--- src/rtl/lpc_pkg.sv ---
// rtl/lpc_pkg.sv - shared LPC state encodings, nibble constants and address match helper
package lpc_pkg;

    typedef enum logic [3:0] {
        ST_IDLE,
        ST_CYCTYPE,
        ST_ADDR,
        ST_DATA_WR,
        ST_TAR_H,
        ST_SYNC,
        ST_DATA_RD,
        ST_TAR_P,
        ST_IGNORE
    } lpc_state_t;

    localparam logic [3:0] START_IO   = 4'b0000;
    localparam logic [3:0] START_TPM  = 4'b0101;
    localparam logic [3:0] CYC_IO_RD  = 4'b0000;
    localparam logic [3:0] CYC_IO_WR  = 4'b0010;
    localparam logic [3:0] SYNC_READY = 4'b0000;
    localparam logic [3:0] SYNC_LWAIT = 4'b0110;
    localparam logic [3:0] SYNC_ERR   = 4'b1010;
    localparam logic [3:0] LAD_IDLE   = 4'b1111;

    function automatic logic addr_hit(input logic [15:0] addr,
                                      input logic [15:0] base,
                                      input logic [15:0] mask);
        return (addr & mask) == (base & mask);
    endfunction

endpackage

--- src/rtl/lpc_periph_if.sv ---
// rtl/lpc_periph_if.sv - LPC bus pins plus local request/response signals of the peripheral
interface lpc_periph_if;
    logic        lframe_i;
    logic [3:0]  lad_i;
    logic [3:0]  lad_o;
    logic        lad_oe_o;
    logic [15:0] addr_o;
    logic [7:0]  data_o;
    logic        wr_stb_o;
    logic        rd_stb_o;
    logic        tpm_cycle_o;
    logic [7:0]  data_i;
    logic        ack_i;

    modport slave (
        input  lframe_i, lad_i, data_i, ack_i,
        output lad_o, lad_oe_o, addr_o, data_o, wr_stb_o, rd_stb_o, tpm_cycle_o
    );

    modport master (
        output lframe_i, lad_i, data_i, ack_i,
        input  lad_o, lad_oe_o, addr_o, data_o, wr_stb_o, rd_stb_o, tpm_cycle_o
    );
endinterface

--- src/rtl/lpc_periph.sv ---
// rtl/lpc_periph.sv - LPC IO/TPM-locality target: decodes host cycles, drives SYNC and read data
module lpc_periph
    import lpc_pkg::*;
#(
    parameter logic [15:0] IO_BASE  = 16'h0080,
    parameter logic [15:0] IO_MASK  = 16'hFFFF,
    parameter int          TPM_EN   = 1,
    parameter logic [15:0] TPM_BASE = 16'hD400,
    parameter logic [15:0] TPM_MASK = 16'hF000,
    parameter int          MAX_WAIT = 8
) (
    input  logic         clk_i,
    input  logic         rst_i,
    lpc_periph_if.slave  bus
);

    localparam int WW = (MAX_WAIT < 1) ? 1 : $clog2(MAX_WAIT + 1);

    lpc_state_t  state, nxt_state;
    logic [1:0]  cnt, nxt_cnt;
    logic [WW-1:0] wait_cnt, nxt_wait;
    logic        is_wr, nxt_is_wr;
    logic        err, nxt_err;
    logic        tpm, nxt_tpm;
    logic [15:0] addr, nxt_addr;
    logic [7:0]  wdata, nxt_wdata;
    logic [7:0]  rdata, nxt_rdata;
    logic [3:0]  lad, nxt_lad;
    logic        oe, nxt_oe;
    logic        wr_stb, nxt_wr_stb;
    logic        rd_stb, nxt_rd_stb;

    logic        start_ok;
    logic [15:0] addr_shift;
    logic        addr_ok;
    logic        sync_step;
    logic [7:0]  rd_byte;

    assign start_ok   = (bus.lad_i == START_IO) || ((TPM_EN != 0) && (bus.lad_i == START_TPM));
    assign addr_shift = {addr[11:0], bus.lad_i};
    assign addr_ok    = tpm ? ((TPM_EN != 0) && addr_hit(addr_shift, TPM_BASE, TPM_MASK))
                            : addr_hit(addr_shift, IO_BASE, IO_MASK);
    // ack is sampled on the edge that enters SYNC and on every long-wait edge after it
    assign sync_step  = ((state == ST_TAR_H) && (cnt == 2'd1)) ||
                        ((state == ST_SYNC) && (lad == SYNC_LWAIT));
    assign rd_byte    = err ? 8'hFF : rdata;

    always_ff @(posedge clk_i or posedge rst_i) begin
        if (rst_i) begin
            state    <= ST_IDLE;
            cnt      <= '0;
            wait_cnt <= '0;
            is_wr    <= 1'b0;
            err      <= 1'b0;
            tpm      <= 1'b0;
            addr     <= '0;
            wdata    <= '0;
            rdata    <= '0;
            lad      <= LAD_IDLE;
            oe       <= 1'b0;
            wr_stb   <= 1'b0;
            rd_stb   <= 1'b0;
        end else begin
            state    <= nxt_state;
            cnt      <= nxt_cnt;
            wait_cnt <= nxt_wait;
            is_wr    <= nxt_is_wr;
            err      <= nxt_err;
            tpm      <= nxt_tpm;
            addr     <= nxt_addr;
            wdata    <= nxt_wdata;
            rdata    <= nxt_rdata;
            lad      <= nxt_lad;
            oe       <= nxt_oe;
            wr_stb   <= nxt_wr_stb;
            rd_stb   <= nxt_rd_stb;
        end
    end

    always_comb begin
        nxt_state  = state;
        nxt_cnt    = cnt;
        nxt_wait   = wait_cnt;
        nxt_is_wr  = is_wr;
        nxt_err    = err;
        nxt_tpm    = tpm;
        nxt_addr   = addr;
        nxt_wdata  = wdata;
        nxt_rdata  = rdata;
        nxt_lad    = LAD_IDLE;
        nxt_oe     = 1'b0;
        nxt_wr_stb = 1'b0;
        nxt_rd_stb = 1'b0;

        if (!bus.lframe_i) begin
            if (start_ok) begin
                nxt_state = ST_CYCTYPE;
                nxt_tpm   = (bus.lad_i == START_TPM);
                nxt_cnt   = '0;
                nxt_wait  = '0;
                nxt_err   = 1'b0;
            end else begin
                nxt_state = ST_IDLE;
            end
        end else begin
            case (state)
                ST_CYCTYPE: begin
                    nxt_cnt = '0;
                    if (bus.lad_i == CYC_IO_RD) begin
                        nxt_state = ST_ADDR;
                        nxt_is_wr = 1'b0;
                    end else if (bus.lad_i == CYC_IO_WR) begin
                        nxt_state = ST_ADDR;
                        nxt_is_wr = 1'b1;
                    end else begin
                        nxt_state = ST_IGNORE;
                    end
                end
                ST_ADDR: begin
                    nxt_addr = addr_shift;
                    nxt_cnt  = cnt + 2'd1;
                    if (cnt == 2'd3) begin
                        nxt_cnt   = '0;
                        nxt_state = !addr_ok ? ST_IGNORE : (is_wr ? ST_DATA_WR : ST_TAR_H);
                    end
                end
                ST_DATA_WR: begin
                    if (cnt == 2'd0) begin
                        nxt_wdata[3:0] = bus.lad_i;
                        nxt_cnt        = 2'd1;
                    end else begin
                        nxt_wdata[7:4] = bus.lad_i;
                        nxt_cnt        = '0;
                        nxt_state      = ST_TAR_H;
                    end
                end
                ST_TAR_H: begin
                    nxt_cnt = 2'd1;
                    if (cnt == 2'd1) begin
                        nxt_state  = ST_SYNC;
                        nxt_cnt    = '0;
                        nxt_wr_stb = is_wr;
                        nxt_rd_stb = !is_wr;
                    end
                end
                ST_SYNC: begin
                    // a ready or error nibble is on the bus: hand over to data or turnaround
                    if (lad != SYNC_LWAIT) begin
                        nxt_oe  = 1'b1;
                        nxt_cnt = '0;
                        if (is_wr) begin
                            nxt_state = ST_TAR_P;
                        end else begin
                            nxt_state = ST_DATA_RD;
                            nxt_lad   = rd_byte[3:0];
                        end
                    end
                end
                ST_DATA_RD: begin
                    nxt_oe = 1'b1;
                    if (cnt == 2'd0) begin
                        nxt_lad = rd_byte[7:4];
                        nxt_cnt = 2'd1;
                    end else begin
                        nxt_cnt   = '0;
                        nxt_state = ST_TAR_P;
                    end
                end
                ST_TAR_P: begin
                    nxt_cnt = 2'd1;
                    if (cnt == 2'd1) begin
                        nxt_cnt   = '0;
                        nxt_state = ST_IDLE;
                    end
                end
                ST_IDLE, ST_IGNORE: begin
                end
                default: nxt_state = ST_IDLE;
            endcase

            if (sync_step) begin
                nxt_oe = 1'b1;
                if (bus.ack_i) begin
                    nxt_lad   = SYNC_READY;
                    nxt_rdata = bus.data_i;
                end else if (wait_cnt == WW'(MAX_WAIT)) begin
                    nxt_lad = SYNC_ERR;
                    nxt_err = 1'b1;
                end else begin
                    nxt_lad  = SYNC_LWAIT;
                    nxt_wait = wait_cnt + 1'b1;
                end
            end
        end
    end

    assign bus.lad_o       = lad;
    assign bus.lad_oe_o    = oe;
    assign bus.addr_o      = addr;
    assign bus.data_o      = wdata;
    assign bus.wr_stb_o    = wr_stb;
    assign bus.rd_stb_o    = rd_stb;
    assign bus.tpm_cycle_o = tpm;

endmodule
--- src/flat_wrapper.sv ---
// flat-port wrapper written by rule: the top's interface ports become plain ports
module lpc_periph_flat import lpc_pkg::*;
#(
    parameter logic [15:0] IO_BASE  = 16'h0080,
    parameter logic [15:0] IO_MASK  = 16'hFFFF,
    parameter int          TPM_EN   = 1,
    parameter logic [15:0] TPM_BASE = 16'hD400,
    parameter logic [15:0] TPM_MASK = 16'hF000,
    parameter int          MAX_WAIT = 8
)
  (clk_i, rst_i, bus_lframe_i, bus_lad_i, bus_data_i, bus_ack_i, bus_lad_o, bus_lad_oe_o, bus_addr_o, bus_data_o, bus_wr_stb_o, bus_rd_stb_o, bus_tpm_cycle_o);
  lpc_periph_if bus_i ();
  input  logic clk_i;
  input  logic rst_i;
  input wire logic [$bits(bus_i.lframe_i)-1:0] bus_lframe_i;
  input wire logic [$bits(bus_i.lad_i)-1:0] bus_lad_i;
  input wire logic [$bits(bus_i.data_i)-1:0] bus_data_i;
  input wire logic [$bits(bus_i.ack_i)-1:0] bus_ack_i;
  output wire logic [$bits(bus_i.lad_o)-1:0] bus_lad_o;
  output wire logic [$bits(bus_i.lad_oe_o)-1:0] bus_lad_oe_o;
  output wire logic [$bits(bus_i.addr_o)-1:0] bus_addr_o;
  output wire logic [$bits(bus_i.data_o)-1:0] bus_data_o;
  output wire logic [$bits(bus_i.wr_stb_o)-1:0] bus_wr_stb_o;
  output wire logic [$bits(bus_i.rd_stb_o)-1:0] bus_rd_stb_o;
  output wire logic [$bits(bus_i.tpm_cycle_o)-1:0] bus_tpm_cycle_o;
  assign bus_i.lframe_i = bus_lframe_i;
  assign bus_i.lad_i = bus_lad_i;
  assign bus_i.data_i = bus_data_i;
  assign bus_i.ack_i = bus_ack_i;
  assign bus_lad_o = bus_i.lad_o;
  assign bus_lad_oe_o = bus_i.lad_oe_o;
  assign bus_addr_o = bus_i.addr_o;
  assign bus_data_o = bus_i.data_o;
  assign bus_wr_stb_o = bus_i.wr_stb_o;
  assign bus_rd_stb_o = bus_i.rd_stb_o;
  assign bus_tpm_cycle_o = bus_i.tpm_cycle_o;
  lpc_periph #(.IO_BASE(IO_BASE), .IO_MASK(IO_MASK), .TPM_EN(TPM_EN), .TPM_BASE(TPM_BASE), .TPM_MASK(TPM_MASK), .MAX_WAIT(MAX_WAIT)) u_core (.clk_i(clk_i), .rst_i(rst_i), .bus(bus_i));
endmodule
--- config.mk ---
export PLATFORM = ihp-sg13g2
export DESIGN_NAME = lpc_periph_flat
export DESIGN_NICKNAME = d
export VERILOG_FILES = /design/src/rtl/lpc_pkg.sv /design/src/rtl/lpc_periph_if.sv /design/src/rtl/lpc_periph.sv /design/src/flat_wrapper.sv
export SDC_FILE = /design/constraint.sdc
export NUM_CORES = 1
export LEC_CHECK = 0
export ABC_AREA = 0
export BUFFER_PORTS_ARGS = -buffer_cell sg13g2_buf_2
export CAP_MARGIN = 10
export CORE_ASPECT_RATIO = 1.4
export CORE_MARGIN = 20
export CORE_UTILIZATION = 45
export CTS_BUF_LIST = sg13g2_buf_2 sg13g2_buf_4 sg13g2_buf_8
export CTS_CLUSTER_DIAMETER = 100
export CTS_CLUSTER_SIZE = 5
export DETAILED_ROUTE_END_ITERATION = 10
export GPL_ROUTABILITY_DRIVEN = 0
export GPL_TIMING_DRIVEN = 0
export PLACE_DENSITY = 0.7
export RECOVER_POWER = 50
export SYNTH_ARGS = -nofsm -noshare
export SYNTH_HDL_FRONTEND = slang
export SYNTH_SLANG_ARGS = --single-unit
--- constraint.sdc ---
create_clock -name clk_i -period 1 [get_ports clk_i]
set_input_delay 0 -clock clk_i [delete_from_list [all_inputs] [get_ports clk_i]]
set_output_delay 0 -clock clk_i [all_outputs]
set_load 0.01 [all_outputs]
Yosys cells after proc, flatten, opt, wreduce, memory -nomap -nowiden

Cells that the tools add are included.

Bits in registers: 52
Bits of input ports: 16
Output and inout bits: 32
Word-level logic and storage cells: 123

$add $sub $neg: 2
Eq/ne operators: 29
Muxes and demuxes: 53
Bitwise operators: 2
Reduce and logical (&&, ||, !) cells: 23

Operators by type and width:

| operator                                               | number |
|---|---|
| two-way mux 4 bit                                      | 22 |
| one-hot mux 4 bit (8 select lines)                     | 1 |
| == test 4 x 3 -> 1 bit (second input constant)         | 6 |
| two-way mux 1 bit                                      | 21 |
| == test 16 x 8 -> 1 bit (second input constant)        | 1 |
| AND reduction 3 bit                                    | 5 |
| == test 4 x 2 -> 1 bit (second input constant)         | 3 |
| == test 4 bit (second input constant)                  | 3 |
| inequality test 3 bit (second input constant)          | 4 |
| one-hot mux 2 bit (5 select lines)                     | 1 |
| logical NOT 4 bit                                      | 2 |
| two-way mux 2 bit                                      | 4 |
| two-way mux 8 bit                                      | 1 |
| one-hot mux 4 bit (2 select lines)                     | 1 |
| AND reduction 4 bit                                    | 2 |
| AND reduction 7 bit                                    | 1 |
| inequality test 2 bit (second input constant)          | 3 |
| inequality test 3 x 2 -> 1 bit (second input constant) | 2 |
| inequality test 6 x 3 -> 1 bit (second input constant) | 1 |
| OR reduction 2 bit                                     | 3 |
| adder 4 x 1 -> 4 bit (second input constant)           | 1 |
| == test 4 x 1 -> 1 bit (second input constant)         | 1 |
| inequality test 2 x 1 -> 1 bit (second input constant) | 2 |
| inequality test 4 x 3 -> 1 bit (second input constant) | 1 |
| other kinds (12)                                       | 17 |

Depth between registers and ports, before layout

Gate-level depths: netlist of run 1.

Depth in word-level cells: 6
Mapped depth: 8
Depth with buffers taken out: 6

Least setup slack after synthesis of run 1

OpenSTA, ideal clock, no wires.

Path kind: reg-to-reg
Start point: reg u_core.state[3]
End point: reg u_core.rdata[0]
Library setup time: 0.122 ns
Arrival time: 0.991 ns
Required time: 0.878 ns
Slack: -0.112 ns
Cell stages (with the launch flop): 8
Path buffers: 2
Period minus slack after synthesis: 1.112 ns
Path through: dfrbpq_1 -> buf_8 -> nand2b_2 -> nor2_2 -> o21ai_1 -> buf_4 -> nor3_2 -> mux2_1

Longest elaborated chain between the ends: 4
Elaborated cells on any way between the ends: 6
Those cells by class: eq/ne (2); reduce/logical (4)

Ends and longest elaborated chain:

| element                                          | RTL line                           | RTL |
|---|---|---|
| from (decl)                                      | lpc_periph.sv:19                   | `lpc_state_t state, nxt_state;` |
| from (signal assigned)                           | lpc_periph.sv:64                   | `state <= nxt_state;` |
| == test 4 x 3 -> 1 bit, on equally long branches | lpc_periph.sv:44, lpc_periph.sv:45 |  |
| logical AND 1 bit, on equally long branches      | lpc_periph.sv:44, lpc_periph.sv:45 |  |
| logical OR 1 bit (*)                             | lpc_periph.sv:44                   | `assign sync_step = ((state == ST_TAR_H) && (cnt == 2'd1)) \|\|` |
| AND reduction 3 bit (no source line) (*)         | n/a                                |  |
| to (signal assigned)                             | lpc_periph.sv:72                   | `rdata <= nxt_rdata;` |
| to (decl)                                        | lpc_periph.sv:27                   | `logic [7:0] rdata, nxt_rdata;` |

Every way passes the cells marked *; elsewhere a longest branch is shown, timed or not.
A chain may end at the register's enable or synchronous reset.

Final worst setup path of run 1

Start point: reg u_core.state[0]
End point: reg u_core.state[1]

Longest elaborated chain between the ends: 4
Elaborated cells on any way between the ends: 20
Those cells by class: eq/ne (15); mux (2); reduce/logical (3)

Ends and longest elaborated chain:

| element                                                                            | RTL line          | RTL |
|---|---|---|
| == test 4 bit / logical NOT 4 bit (equally long branches)                          | lpc_periph.sv:106 | `case (state)` |
| OR reduction 2 bit                                                                 | lpc_periph.sv:106 |  |
| one-hot mux 4 bit (8 select lines) / inequality test 2 bit (equally long branches) | n/a               |  |
| two-way mux 4 bit / AND reduction 7 bit (equally long branches)                    | n/a               |  |

Several ways; a longest one is shown, not always the timed one.

==> impl_results.md, run 1 <==
* Status: complete, but fails checks
* Failing checks: negative setup slack
* Distinct cells, synth at 32
* Post-Syn Instances at 251
* CP max-delay cell: dfrbpq_2
* Share of layout cells above drive strength 1 at 30.69%
* Ys flop type: dfrbpq_1
* Initial antenna violation count at 0
* Clock-pin transition on the worst setup and hold timing paths at roughly 0.050 ns
* Highest Clock Rate at around 0.8 GHz
* Worst R2R Start: u_core.state[0]$_DFFE_PP0P_
* Die W at 126.6 um
* Seq/Total Area, Yosys at a little over half
* Via count at approximately 2400
* P&R area growth vs syn at 38.26%
* WL per Instance at 28.30 um
* Cell Chain, Critical Path: buf_16 > nor2b_2 > nand3_1 > buf_2 > a21o_1 > nand3_1 > buf_2 > nor2b_2 > buf_1 > a221oi_1
* Core area at approximately 10000 sq um
* Post-synthesis mux area share at a little over an eighth
* R2R setup slack at -0.27 ns
* Most frequent cells in the layout: 49 x buf_1, 42 x dfrbpq_1, 41 x buf_2, 34 x mux2_1, 22 x o21ai_1
* Starting Density at 46.70%
* CP peak stage delay at 0.21 ns
* Largest family of logic cells by synthesized area: simple AND/OR/NAND/NOR gates
* H-tree depth at 3
* Cell Area, Synth at 4728 sq um
* Most common cell after layout, fill and taps aside: buf_1
* Max Cap Viol at 0
* Seq cells post-synth at 52
* Worst EP required at roughly 1.1 ns
* WS Path Type: reg -> reg
* Ys Warns at 1
* CP bufs+invs at 4
* Antenna cell count at 0
* Clock sinks at 52
* # IOs at 48
* Compound-Gate Fraction of Synth Area at 8.861%
* Startpoint types: flop
* Hold depth at 2
* First-pass GRT wire length at 16050 um
* Pre-antenna DRT Iters at 4
* Simple logic cell fraction of the synthesized area at ~18%
* Fin util at 64.57%
* Nets@finish at 392
* Pleak at 282.6 nW
* Finished Cell Area at 6537 sq um
* Slew margin rel. at roughly nine tenths
* R2R depth at 10
* CP Capture Type: flop
* Antenna-violating nets left at 0
* Final Hold Fails at 0
* # Taps at 0
* Slew Viols, Final at 0
* Hold Crit Class: in -> reg
* CTS tree: done
* Syn_area_per_cell at around 19 sq um
* VDD IR max at 9.008 mV
* Critical Path Start: u_core.state[0]$_DFFE_PP0P_
* CP arrival at 1.37 ns
* Largest net degree at the start of global routing at 9
* Worst-path maximum fanout at 7
* Period utilization at 127.3%
* Final worst slack at -0.2729 ns
* Max-fanout violation count at 0
* Cell family with most CP delay: buffers and inverters
* Initial DRC Count at 118
* Startpoint of the worst hold path: bus_lad_i[3]
* Placed wire-length estimate at 7026 um
* Aggregate routed wire length at 10700 um
* Worst Tran Pin Value at 0.2554 ns
* Setup-failing EPs final at 49
* Critical path depth in cells at 10
* Clk_skew at 0.009744 ns
* Die H at 161.3 um
* XOR/XNOR Fraction of Synth Area at 0.9210%
* Reg2reg end: u_core.state[1]$_DFFE_PP0P_
* Worst-Skew Late Latency at 0.24 ns
* Placed Area at 5293 sq um
* Vias/cell at roughly 6.3
* CTS buffer count at 9
* Power per cell area at 1055 nW/um^2
* IO buf count at 47
* Syn Nets at 267
* RSZ-0062 raised after global routing: true
* Overall Global Routing Usage at 7.150%
* Row count at 31
* Remaining routing DRC violations at 0
* Global route total overflow at 0
* Hold path endpoint: u_core.bus.addr_o[3]$_DFFE_PP0P_
* Die area at 20420 sq um
* Final Critical Period at about 1.3 ns
* Root buf cell: buf_4
* Vias in the first global route at between 2000 and 2500
* Clk buf depth at 2
## power by group
part	total, mW	internal (mW)	switching [mW]
clock	0.786	0.344	0.441
sequential	3.83	3.52	0.315
combinational	2.28	1.29	0.983
total	6.90	5.16	1.74
## layer usage
layer | track usage (%) | wire [um] | vias to the layer above
Metal1 | - | - | 1174
Metal4 | 0.1147 | 815 | 8
Metal3 | 9.542 | 3933 | 127
Metal2 | 20.25 | 5930 | 1057
Metal5 | 0 | 19 | -
## kinds of logic (layout without fill, tap and decap cells)
logic type / count (synthesis) / in the layout
compound gates: 42 / 42
xor+xnor: 3 / 3
buf+inv: 28 / 155
flops: 52 / 52
mux: 35 / 35
simple gates: 91 / 91
## sequential cells by signal, indices dropped and copies added, names as in the netlist, 2 cells and up
name and cells:
u_core.cnt 2, u_core.state 4, u_core.bus.lad_o 4, u_core.wait_cnt 4, u_core.bus.addr_o 16, u_core.bus.data_o 8
u_core.rdata 8
## worst register-to-register path, stage by stage, from the launching register on
cell	delay, ns
dfrbpq_2	0.21
buf_16	0.08
nor2b_2	0.07
nand3_1	0.13
buf_2	0.11
a21o_1	0.12
nand3_1	0.08
buf_2	0.11
nor2b_2	0.04
buf_1	0.07
a221oi_1	0.11
## cell type report
type	count	area, sq um
fill	465	3587
sequential	52	2566
multi-input combinational	171	2079
timing repair buffer	116	1446
buffer	8	183.3
clock buffer	9	130.6
inverter	18	110.7
clock inverter	4	21.77
## synthesized netlist by cell type (2+ instances only)
| cell type | number | area [sq um] |
|---|---|---|
| dfrbpq_1 | 52 | 2547 |
| mux2_1 | 34 | 616.9 |
| nor2_1 | 26 | 188.7 |
| o21ai_1 | 22 | 199.6 |
| inv_1 | 18 | 97.98 |
| a21oi_1 | 9 | 81.65 |
| and2_1 | 9 | 81.65 |
| nand3_1 | 9 | 81.65 |
| nand2_1 | 8 | 58.06 |
| nor3_1 | 8 | 72.58 |
| nor4_1 | 7 | 76.20 |
| a21o_1 | 4 | 50.80 |
| a22oi_1 | 4 | 43.39 |
| nand2b_1 | 4 | 36.29 |
| a221oi_1 | 3 | 43.55 |
| buf_2 | 3 | 27.22 |
| buf_8 | 3 | 70.76 |
| nand3b_1 | 3 | 38.10 |
| nor2b_2 | 3 | 38.10 |
| xnor2_1 | 3 | 43.55 |
| and4_1 | 2 | 29.03 |
| buf_1 | 2 | 14.52 |
| buf_4 | 2 | 29.03 |
| nand2b_2 | 2 | 29.03 |
| nand4_1 | 2 | 21.77 |
| nor2_2 | 2 | 21.77 |
| nor2b_1 | 2 | 18.14 |
## how the worst max path moves through the flow
stage	endpoint	slack (ns)
2_1_floorplan	u_core.rdata[0]$_DFFE_PP0P_	-0.11
3_3_place_gp	u_core.rdata[4]$_DFFE_PP0P_	-0.25
3_5_place_dp	u_core.bus.addr_o[15]$_DFFE_PP0P_	-0.59
4_1_cts	u_core.rdata[2]$_DFFE_PP0P_	-0.16
5_1_grt	u_core.state[1]$_DFFE_PP0P_	-0.31
6_report	u_core.state[1]$_DFFE_PP0P_	-0.27
## what timing repair did
item / 4_1_cts / 5_1_grt
hold buffers: 12 / 1
setup endpoints to repair: 51 / 50
gates resized for setup: 69 / 27
setup buffers: 29 / 15
endpoints found under the hold margin: 11 / 1
pin swaps: 27 / 28
## through the flow
stage	power (mW)	instances	hold WS, ns	setup TNS (ns)	setup WS (ns)
after floorplan	4.730	251	0.09454	-1.243	-0.1123
after global placement	5.256	298	0.1882	-6.390	-0.2530
after detailed placement	5.346	316	0.1895	-18.23	-0.5901
after CTS	6.733	368	0.002903	-3.175	-0.1605
after global routing	7.197	378	0.001835	-9.021	-0.3121
final	6.897	378	0.01249	-6.528	-0.2729
Power figures use the tool's default switching activity.
==> run 2, diff against run 1 <==
==> constraint.sdc (replaced) <==
create_clock -name clk_i -period 1 [get_ports clk_i]
set_input_delay 0.05 -clock clk_i [delete_from_list [all_inputs] [get_ports clk_i]]
set_output_delay 0.05 -clock clk_i [all_outputs]
set_load 0.01 [all_outputs]
==> run 2 against run 1 <==
The flow still finishes with violations (negative setup slack). Critical path depth stayed put. Die area unchanged. Via count down 1.7%. Count of clock-buffer cells in the layout did not move. Clock power rose by 0.8%. Worst hold slack lost 0.0025 ns. Total power about the same. Sequential power about the same. Global-route usage hardly changed. Clock skew up 0.00072 ns. Register-to-register slack about the same. Critical endpoint unchanged. Largest cell class unchanged. Largest power group unchanged.
==> impl_results.md, run 2 (synthesized netlist as in run 1, its figures left out) <==
* Die W at 126.6 um (unchanged)
* VDD IR max at 9.016 mV (about the same)
* Worst-Skew Late Latency at 0.24 ns (about the same)
* Worst-path maximum fanout at 7 (unchanged)
* Vias in the first global route at 2311 (-1.1%)
* Share of layout cells above drive strength 1 at 31.72% (+1.0 points)
* Highest Clock Rate at 0.7860 GHz (about the same)
* Pre-antenna DRT Iters at 4 (unchanged)
* Slew margin rel. at 89.79% (about the same)
* WL per Instance at 28.74 um (+1.6%)
* Largest net degree at the start of global routing at 9 (unchanged)
* Placed wire-length estimate at 7026 um (unchanged)
* Final Hold Fails at 0 (unchanged)
* Setup-failing EPs final at 50 (+2.0%)
* Die area at 20420 sq um (unchanged)
* Die H at 161.3 um (unchanged)
* Row count at 31 (unchanged)
* Max Cap Viol at 0 (unchanged)
* Global route total overflow at 0 (unchanged)
* Hold Crit Class: in -> reg
* Placed Area at 5293 sq um (unchanged)
* Vias/cell at 6.253 (-0.10%)
* Starting Density at 46.70% (unchanged)
* Clock sinks at 52 (unchanged)
* CTS buffer count at 9 (unchanged)
* Period utilization at 127.2% (about the same)
* RSZ-0062 raised after global routing: true
* Nets@finish at 386 (-1.5%)
* Failing checks: negative setup slack
* First-pass GRT wire length at 15940 um (-0.67%)
* Clk buf depth at 2 (unchanged)
* Cell Chain, Critical Path: buf_16 > nor2b_2 > nand3_1 > buf_2 > a21o_1 > nand3_1 > buf_2 > nor2b_2 > buf_1 > a221oi_1
* Root buf cell: buf_4
* Post-Layout Cell Count at 372 (-1.6%)
* Aggregate routed wire length at 10690 um (about the same)
* Final Critical Period at 1.272 ns (-0.0006210 ns)
* Remaining routing DRC violations at 0 (unchanged)
* Most common cell after layout, fill and taps aside: buf_1
* IO buf count at 47 (unchanged)
* Initial antenna violation count at 0 (unchanged)
* H-tree depth at 3 (unchanged)
* Clock-pin transition on the worst setup and hold timing paths at 0.06 ns (about the same)
* # Taps at 0 (unchanged)
* CP peak stage delay at 0.21 ns (about the same)
* P&R area growth vs syn at 36.26%
* Most frequent cells in the layout: 48 x buf_1, 42 x buf_2, 42 x dfrbpq_1, 34 x mux2_1, 22 x o21ai_1
* CTS tree: done
* Slew Viols, Final at 0 (unchanged)
* Clk_skew at 0.01047 ns (+0.0007240 ns)
* Via count at 2326 (-1.7%)
* Final worst slack at -0.2723 ns (+0.0006210 ns)
* Antenna cell count at 0 (unchanged)
* Overall Global Routing Usage at 7.130% (-0.020 points)
* Status: complete, but fails checks
* Core area at 10120 sq um (unchanged)
* Finished Cell Area at 6443 sq um (-1.4%)
* CP max-delay cell: dfrbpq_2
* Initial DRC Count at 163 (+38%)
* Power per cell area at 1071 nW/um^2 (+1.5%)
* WS Path Type: reg -> reg
* Worst EP required at 1.09 ns (about the same)
* Antenna-violating nets left at 0 (unchanged)
* # IOs at 48 (unchanged)
* Startpoint types: flop
* CP arrival at 1.37 ns (about the same)
* CP Capture Type: flop
* Worst Tran Pin Value at 0.2560 ns (+0.0006065 ns)
* Pleak at 286.0 nW (+1.2%)
* Max reg flops at 16 (unchanged)
* Placed cell count at 316 (unchanged)
* Max-fanout violation count at 0 (unchanged)
## run 2: changes by cell type in the layout (fill, tap and decap cells not counted), sizes merged
cell,change
dlygate4sd3,-6
## run 2: path summary, 6_finish.rpt
check	startpoint	endpoint	slack (ns)	cells past startpoint
max in group asynchronous	rst_i	u_core.bus.addr_o[14]$_DFFE_PP0P_	0.23	5
min	bus_data_i[5]	u_core.rdata[5]$_DFFE_PP0P_	0.01	2
max reg2reg	u_core.state[0]$_DFFE_PP0P_	u_core.state[1]$_DFFE_PP0P_	-0.27	10
min in group asynchronous	rst_i	u_core.rdata[6]$_DFFE_PP0P_	0.21	3
max	u_core.state[0]$_DFFE_PP0P_	u_core.state[1]$_DFFE_PP0P_	-0.27	10
min reg2reg	u_core.bus.addr_o[14]$_DFFE_PP0P_	u_core.bus.addr_o[14]$_DFFE_PP0P_	0.32	1
## run 2: per-layer routing
layer / vias up / wire length (um) / track usage (%)
Metal5: - / 6 / 0
Metal1: 1164 / - / -
Metal2: 1048 / 5968 / 20.16
Metal4: 4 / 775 / 0.1605
Metal3: 110 / 3941 / 9.507
## run 2: area by class of cell
class	count	area [sq um]
Multi-Input combinational cell	171	2081
Inverter	18	110.7
Clock inverter	4	21.77
Clock buffer	9	130.6
Buffer	8	183.3
Timing Repair Buffer	110	1350
Fill cell	476	3681
Sequential cell	52	2566
## run 2: what timing repair did
| item | CTS | global route |
|---|---|---|
| pin swaps | 27 | 27 |
| setup buffers | 29 | 15 |
| resized for setup | 69 | 28 |
| cloned | 0 | 0 |
| hold buffers | 4 | 3 |
| setup endpoints to repair | 51 | 50 |
| hold endpoints to repair | 4 | 3 |
## run 2: report_power, final
part / internal, mW / total [mW] / switching (mW)
Clock: 0.344 / 0.792 / 0.447
Combinational: 1.28 / 2.27 / 0.986
Sequential: 3.52 / 3.84 / 0.321
Total: 5.15 / 6.90 / 1.75
## run 2: worst max-delay path, delay by kind of cell, from the launching register on
kind | cells | cell delay, ns
buf+inv | 4 | 0.37
simple gates | 4 | 0.31
compound gates | 2 | 0.23
flops | 1 | 0.21
## run 2: stage by stage
stage          setup WS, ns  total power [mW]  utilization, %  hold slack [ns]  setup TNS [ns]
3_5_place_dp        -0.5901             5.346           52.28           0.2395          -18.25
5_1_grt             -0.3121             7.188           63.64         0.005895          -9.173
3_3_place_gp        -0.2530             5.256           50.99           0.2382          -6.390
2_1_floorplan       -0.1123             4.730               -           0.1445          -1.243
4_1_cts             -0.1605             6.715           61.47        0.0002809          -3.175
6_report            -0.2723             6.901           63.64          0.01002          -6.484
==> run 3, diff against run 2 <==
Settings changed: ABC_AREA 0 to 1, CELL_PAD_IN_SITES_DETAIL_PLACEMENT set to 0, CELL_PAD_IN_SITES_GLOBAL_PLACEMENT set to 1, CORE_UTILIZATION 45 to 41, PLACE_DENSITY 0.7 to unset, PLACE_DENSITY_LB_ADDON set to 0.1.
==> run 3 against run 2 <==
Critical path depth stayed put. Die area is 6.0% higher. Routed wire length is 4.9% lower. Synthesized cell count is 21% higher. Sequential power is 14% lower. Clock power is 12% higher. Critical endpoint is now u_core.wait_cnt[0]$_DFFE_PP0P_. The flow still finishes with violations (negative setup slack).
==> impl_results.md, run 3 <==
* Clk network pwr share at 17.9% (+6.4 points)
* Die W at 130.2 um (+2.8%)
* Slew Viols, Final at 0 (unchanged)
* Clk buf depth at 2 (unchanged)
* Antenna-violating nets left at 0 (unchanged)
* Initial antenna violation count at 0 (unchanged)
* Overall Global Routing Usage at 6.677% (-0.45 points)
* Pre-antenna DRT Iters at 5 (+1)
* Ys Warns at 1 (unchanged)
* Ys flop type: dfrbpq_1
* Worst-path maximum fanout at 6 (-1)
* Synth area leader: dfrbpq_1
* Clk_skew at 0.01293 ns (+0.002461 ns)
* Initial DRC Count at 88 (-46%)
* Power per cell area at 791.0 nW/um^2 (-26%)
* Worst-Skew Late Latency at 0.24 ns (about the same)
* Via count at 2335 (+0.39%)
* # IOs at 48 (unchanged)
* Pleak at 326.5 nW (+14%)
* Max Cap Viol at 0 (unchanged)
* Aggregate routed wire length at 10160 um (-4.9%)
* Reg power frac at 66.8% (+11 points)
* Core area at 10860 sq um (+7.2%)
* Seq cells post-synth at 52 (unchanged)
* Largest net degree at the start of global routing at 9 (unchanged)
* Hold Crit Class: in -> reg
* RSZ-0062 raised after global routing: true
* H-tree depth at 3 (unchanged)
* Max reg flops at 16 (unchanged)
* Die H at 166.3 um (+3.1%)
* CTS tree: done
* # Taps at 0 (unchanged)
* P&R area growth vs syn at 33.84%
* Status: complete, but fails checks
* Placed Area at 5206 sq um (-1.6%)
* Synth cell count leaders: 64 x nand2_1, 52 x dfrbpq_1, 39 x nor2_1, 31 x inv_1, 26 x o21ai_1
* Die area at 21650 sq um (+6.0%)
* Failing checks: negative setup slack
* CP Capture Type: flop
* Most frequent cells in the layout: 55 x buf_1, 49 x nand2_1, 48 x dfrbpq_1, 34 x buf_2, 33 x inv_1
* Clock sinks at 52 (unchanged)
* Vias/cell at 5.507 (-12%)
* WL per Instance at 23.97 um (-17%)
* Remaining routing DRC violations at 0 (unchanged)
* Count leader, synth: nand2_1
* R2R depth at 10 (unchanged)
* Post-Layout Cell Count at 424 (+14%)
* Final worst slack at -0.1260 ns (+0.1463 ns)
* Top-area cell type share of the netlist area at 54.55% (+0.67 points)
* CTS buffer count at 9 (unchanged)
* Setup-failing EPs final at 22 (-56%)
* Final Hold Fails at 0 (unchanged)
* Most common cell after layout, fill and taps aside: buf_1
* Setup TNS Final at -1.546 ns (+4.938 ns)
* Tot Pwr at 4.944 mW (-28%)
* WS Path Type: reg -> reg
* IO buf count at 47 (unchanged)
* Antenna cell count at 0 (unchanged)
* Nets@finish at 435 (+13%)
* Clock-pin transition on the worst setup and hold timing paths at 0.06 ns (about the same)
* Vias in the first global route at 2415 (+4.5%)
* Post-Syn Instances at 303 (+21%)
* Worst Tran Pin Value at 0.2367 ns (-0.01938 ns)
* Finished Cell Area at 6251 sq um (-3.0%)
* Placed cell count at 364 (+15%)
* Placed wire-length estimate at 7563 um (+7.6%)
* Distinct cells, synth at 24 (-25%)
* Max-fanout violation count at 0 (unchanged)
* Ranking of synthesized cells by area: dfrbpq_1 55%, nand2_1 9.9%, nor2_1 6.1%
* Syn Nets at 319 (+19%)
* Global route total overflow at 0 (unchanged)
* Combinational share of power at 15.3% (-18 points)
* Final Critical Period at 1.126 ns (-0.1463 ns)
* Slew margin rel. at 90.56% (+0.77 points)
* Syn_area_per_cell at 15.41 sq um (-18%)
* First-pass GRT wire length at 16080 um (+0.90%)
* Internal power at 3.886 mW (-24%)
* Seq/Total Area, Yosys at 54.55% (+0.67 points)
* Post-place setup slack at -0.3103 ns (+0.2798 ns)
* Sw frac at 21.40% (-4.0 points)
* Fin util at 57.57% (-6.1 points)
* Hold Slack at 0.02338 ns (+0.01336 ns)
* Row count at 32 (+3.2%)
* Worst EP required at 1.13 ns (+0.04 ns)
* VDD IR max at 6.316 mV (-30%)
* Starting Density at 43.01% (-3.7 points)
* Root buf cell: buf_4
* Startpoint types: flop
* CP arrival at 1.26 ns (-0.11 ns)
* Share of layout cells above drive strength 1 at 29.48% (-2.2 points)
* P_sw at 1.058 mW (-40%)
* Hold depth at 3 (+1)
* Period utilization at 112.6% (-15 points)
* Cell Area, Synth at 4670 sq um (-1.2%)
* Highest Clock Rate at 0.8881 GHz (+13%)
[run 3: per-layer routing]
layer	vias up	wire length, um	global-route usage [%]
Metal5	-	0	0
Metal4	0	172	0
Metal3	35	3939	9.076
Metal2	1038	6052	18.94
Metal1	1262	-	-
[run 3: worst max-delay path, stage by stage, from the launching register on]
cell      delay (ns)
dfrbpq_2        0.22
inv_4           0.03
nand2_2         0.07
inv_2           0.04
nand3_1         0.12
nand2_2         0.09
nand2b_2        0.07
a21oi_2         0.13
buf_1           0.12
nand3b_1        0.08
nand2_1         0.04
[run 3: worst paths after layout]
path / slack, ns / from / endpoint
max: -0.13 / u_core.state[3]$_DFFE_PP0P_ / u_core.wait_cnt[0]$_DFFE_PP0P_
min: 0.02 / bus_lad_i[2] / u_core.bus.tpm_cycle_o$_DFFE_PP0P_
max reg2reg: -0.13 / u_core.state[3]$_DFFE_PP0P_ / u_core.wait_cnt[0]$_DFFE_PP0P_
min reg2reg: 0.30 / u_core.bus.data_o[3]$_DFFE_PP0P_ / u_core.bus.data_o[3]$_DFFE_PP0P_
max in group asynchronous: 0.17 / rst_i / u_core.state[2]$_DFFE_PP0P_
min in group asynchronous: 0.21 / rst_i / u_core.bus.tpm_cycle_o$_DFFE_PP0P_
[run 3: power groups by stage]
stage	logic (mW)	registers, mW	clock network (mW)
floorplan	0.329	3.32	0
global placement	0.609	3.33	0
detailed placement	0.629	3.33	0
CTS	0.679	3.29	0.917
global route	0.837	3.33	1.00
finish	0.757	3.30	0.884
[run 3: layout make-up]
cell class / instances / area [sq um]
inverters: 37 / 237.7
plain buffers: 5 / 147.0
clock inverters: 4 / 21.77
fillers: 611 / 4607
repair buffers: 105 / 1103
clock buffers: 12 / 157.9
flip-flops and latches: 52 / 2555
multi-input cells: 209 / 2029
[run 3: what timing repair did]
item,CTS,global route
hold buffers,9,0
gates resized for setup,37,43
endpoints found under the setup margin,46,46
pin swaps,15,15
setup buffers,21,18
hold endpoints to repair,9,0
[run 3: logic make-up after synthesis]
group,count (synthesis),share of synthesized area [%]
simple gates,147,25.37
buf+inv,42,5.866
compound gates,52,10.33
flops,52,54.55
mux,10,3.885
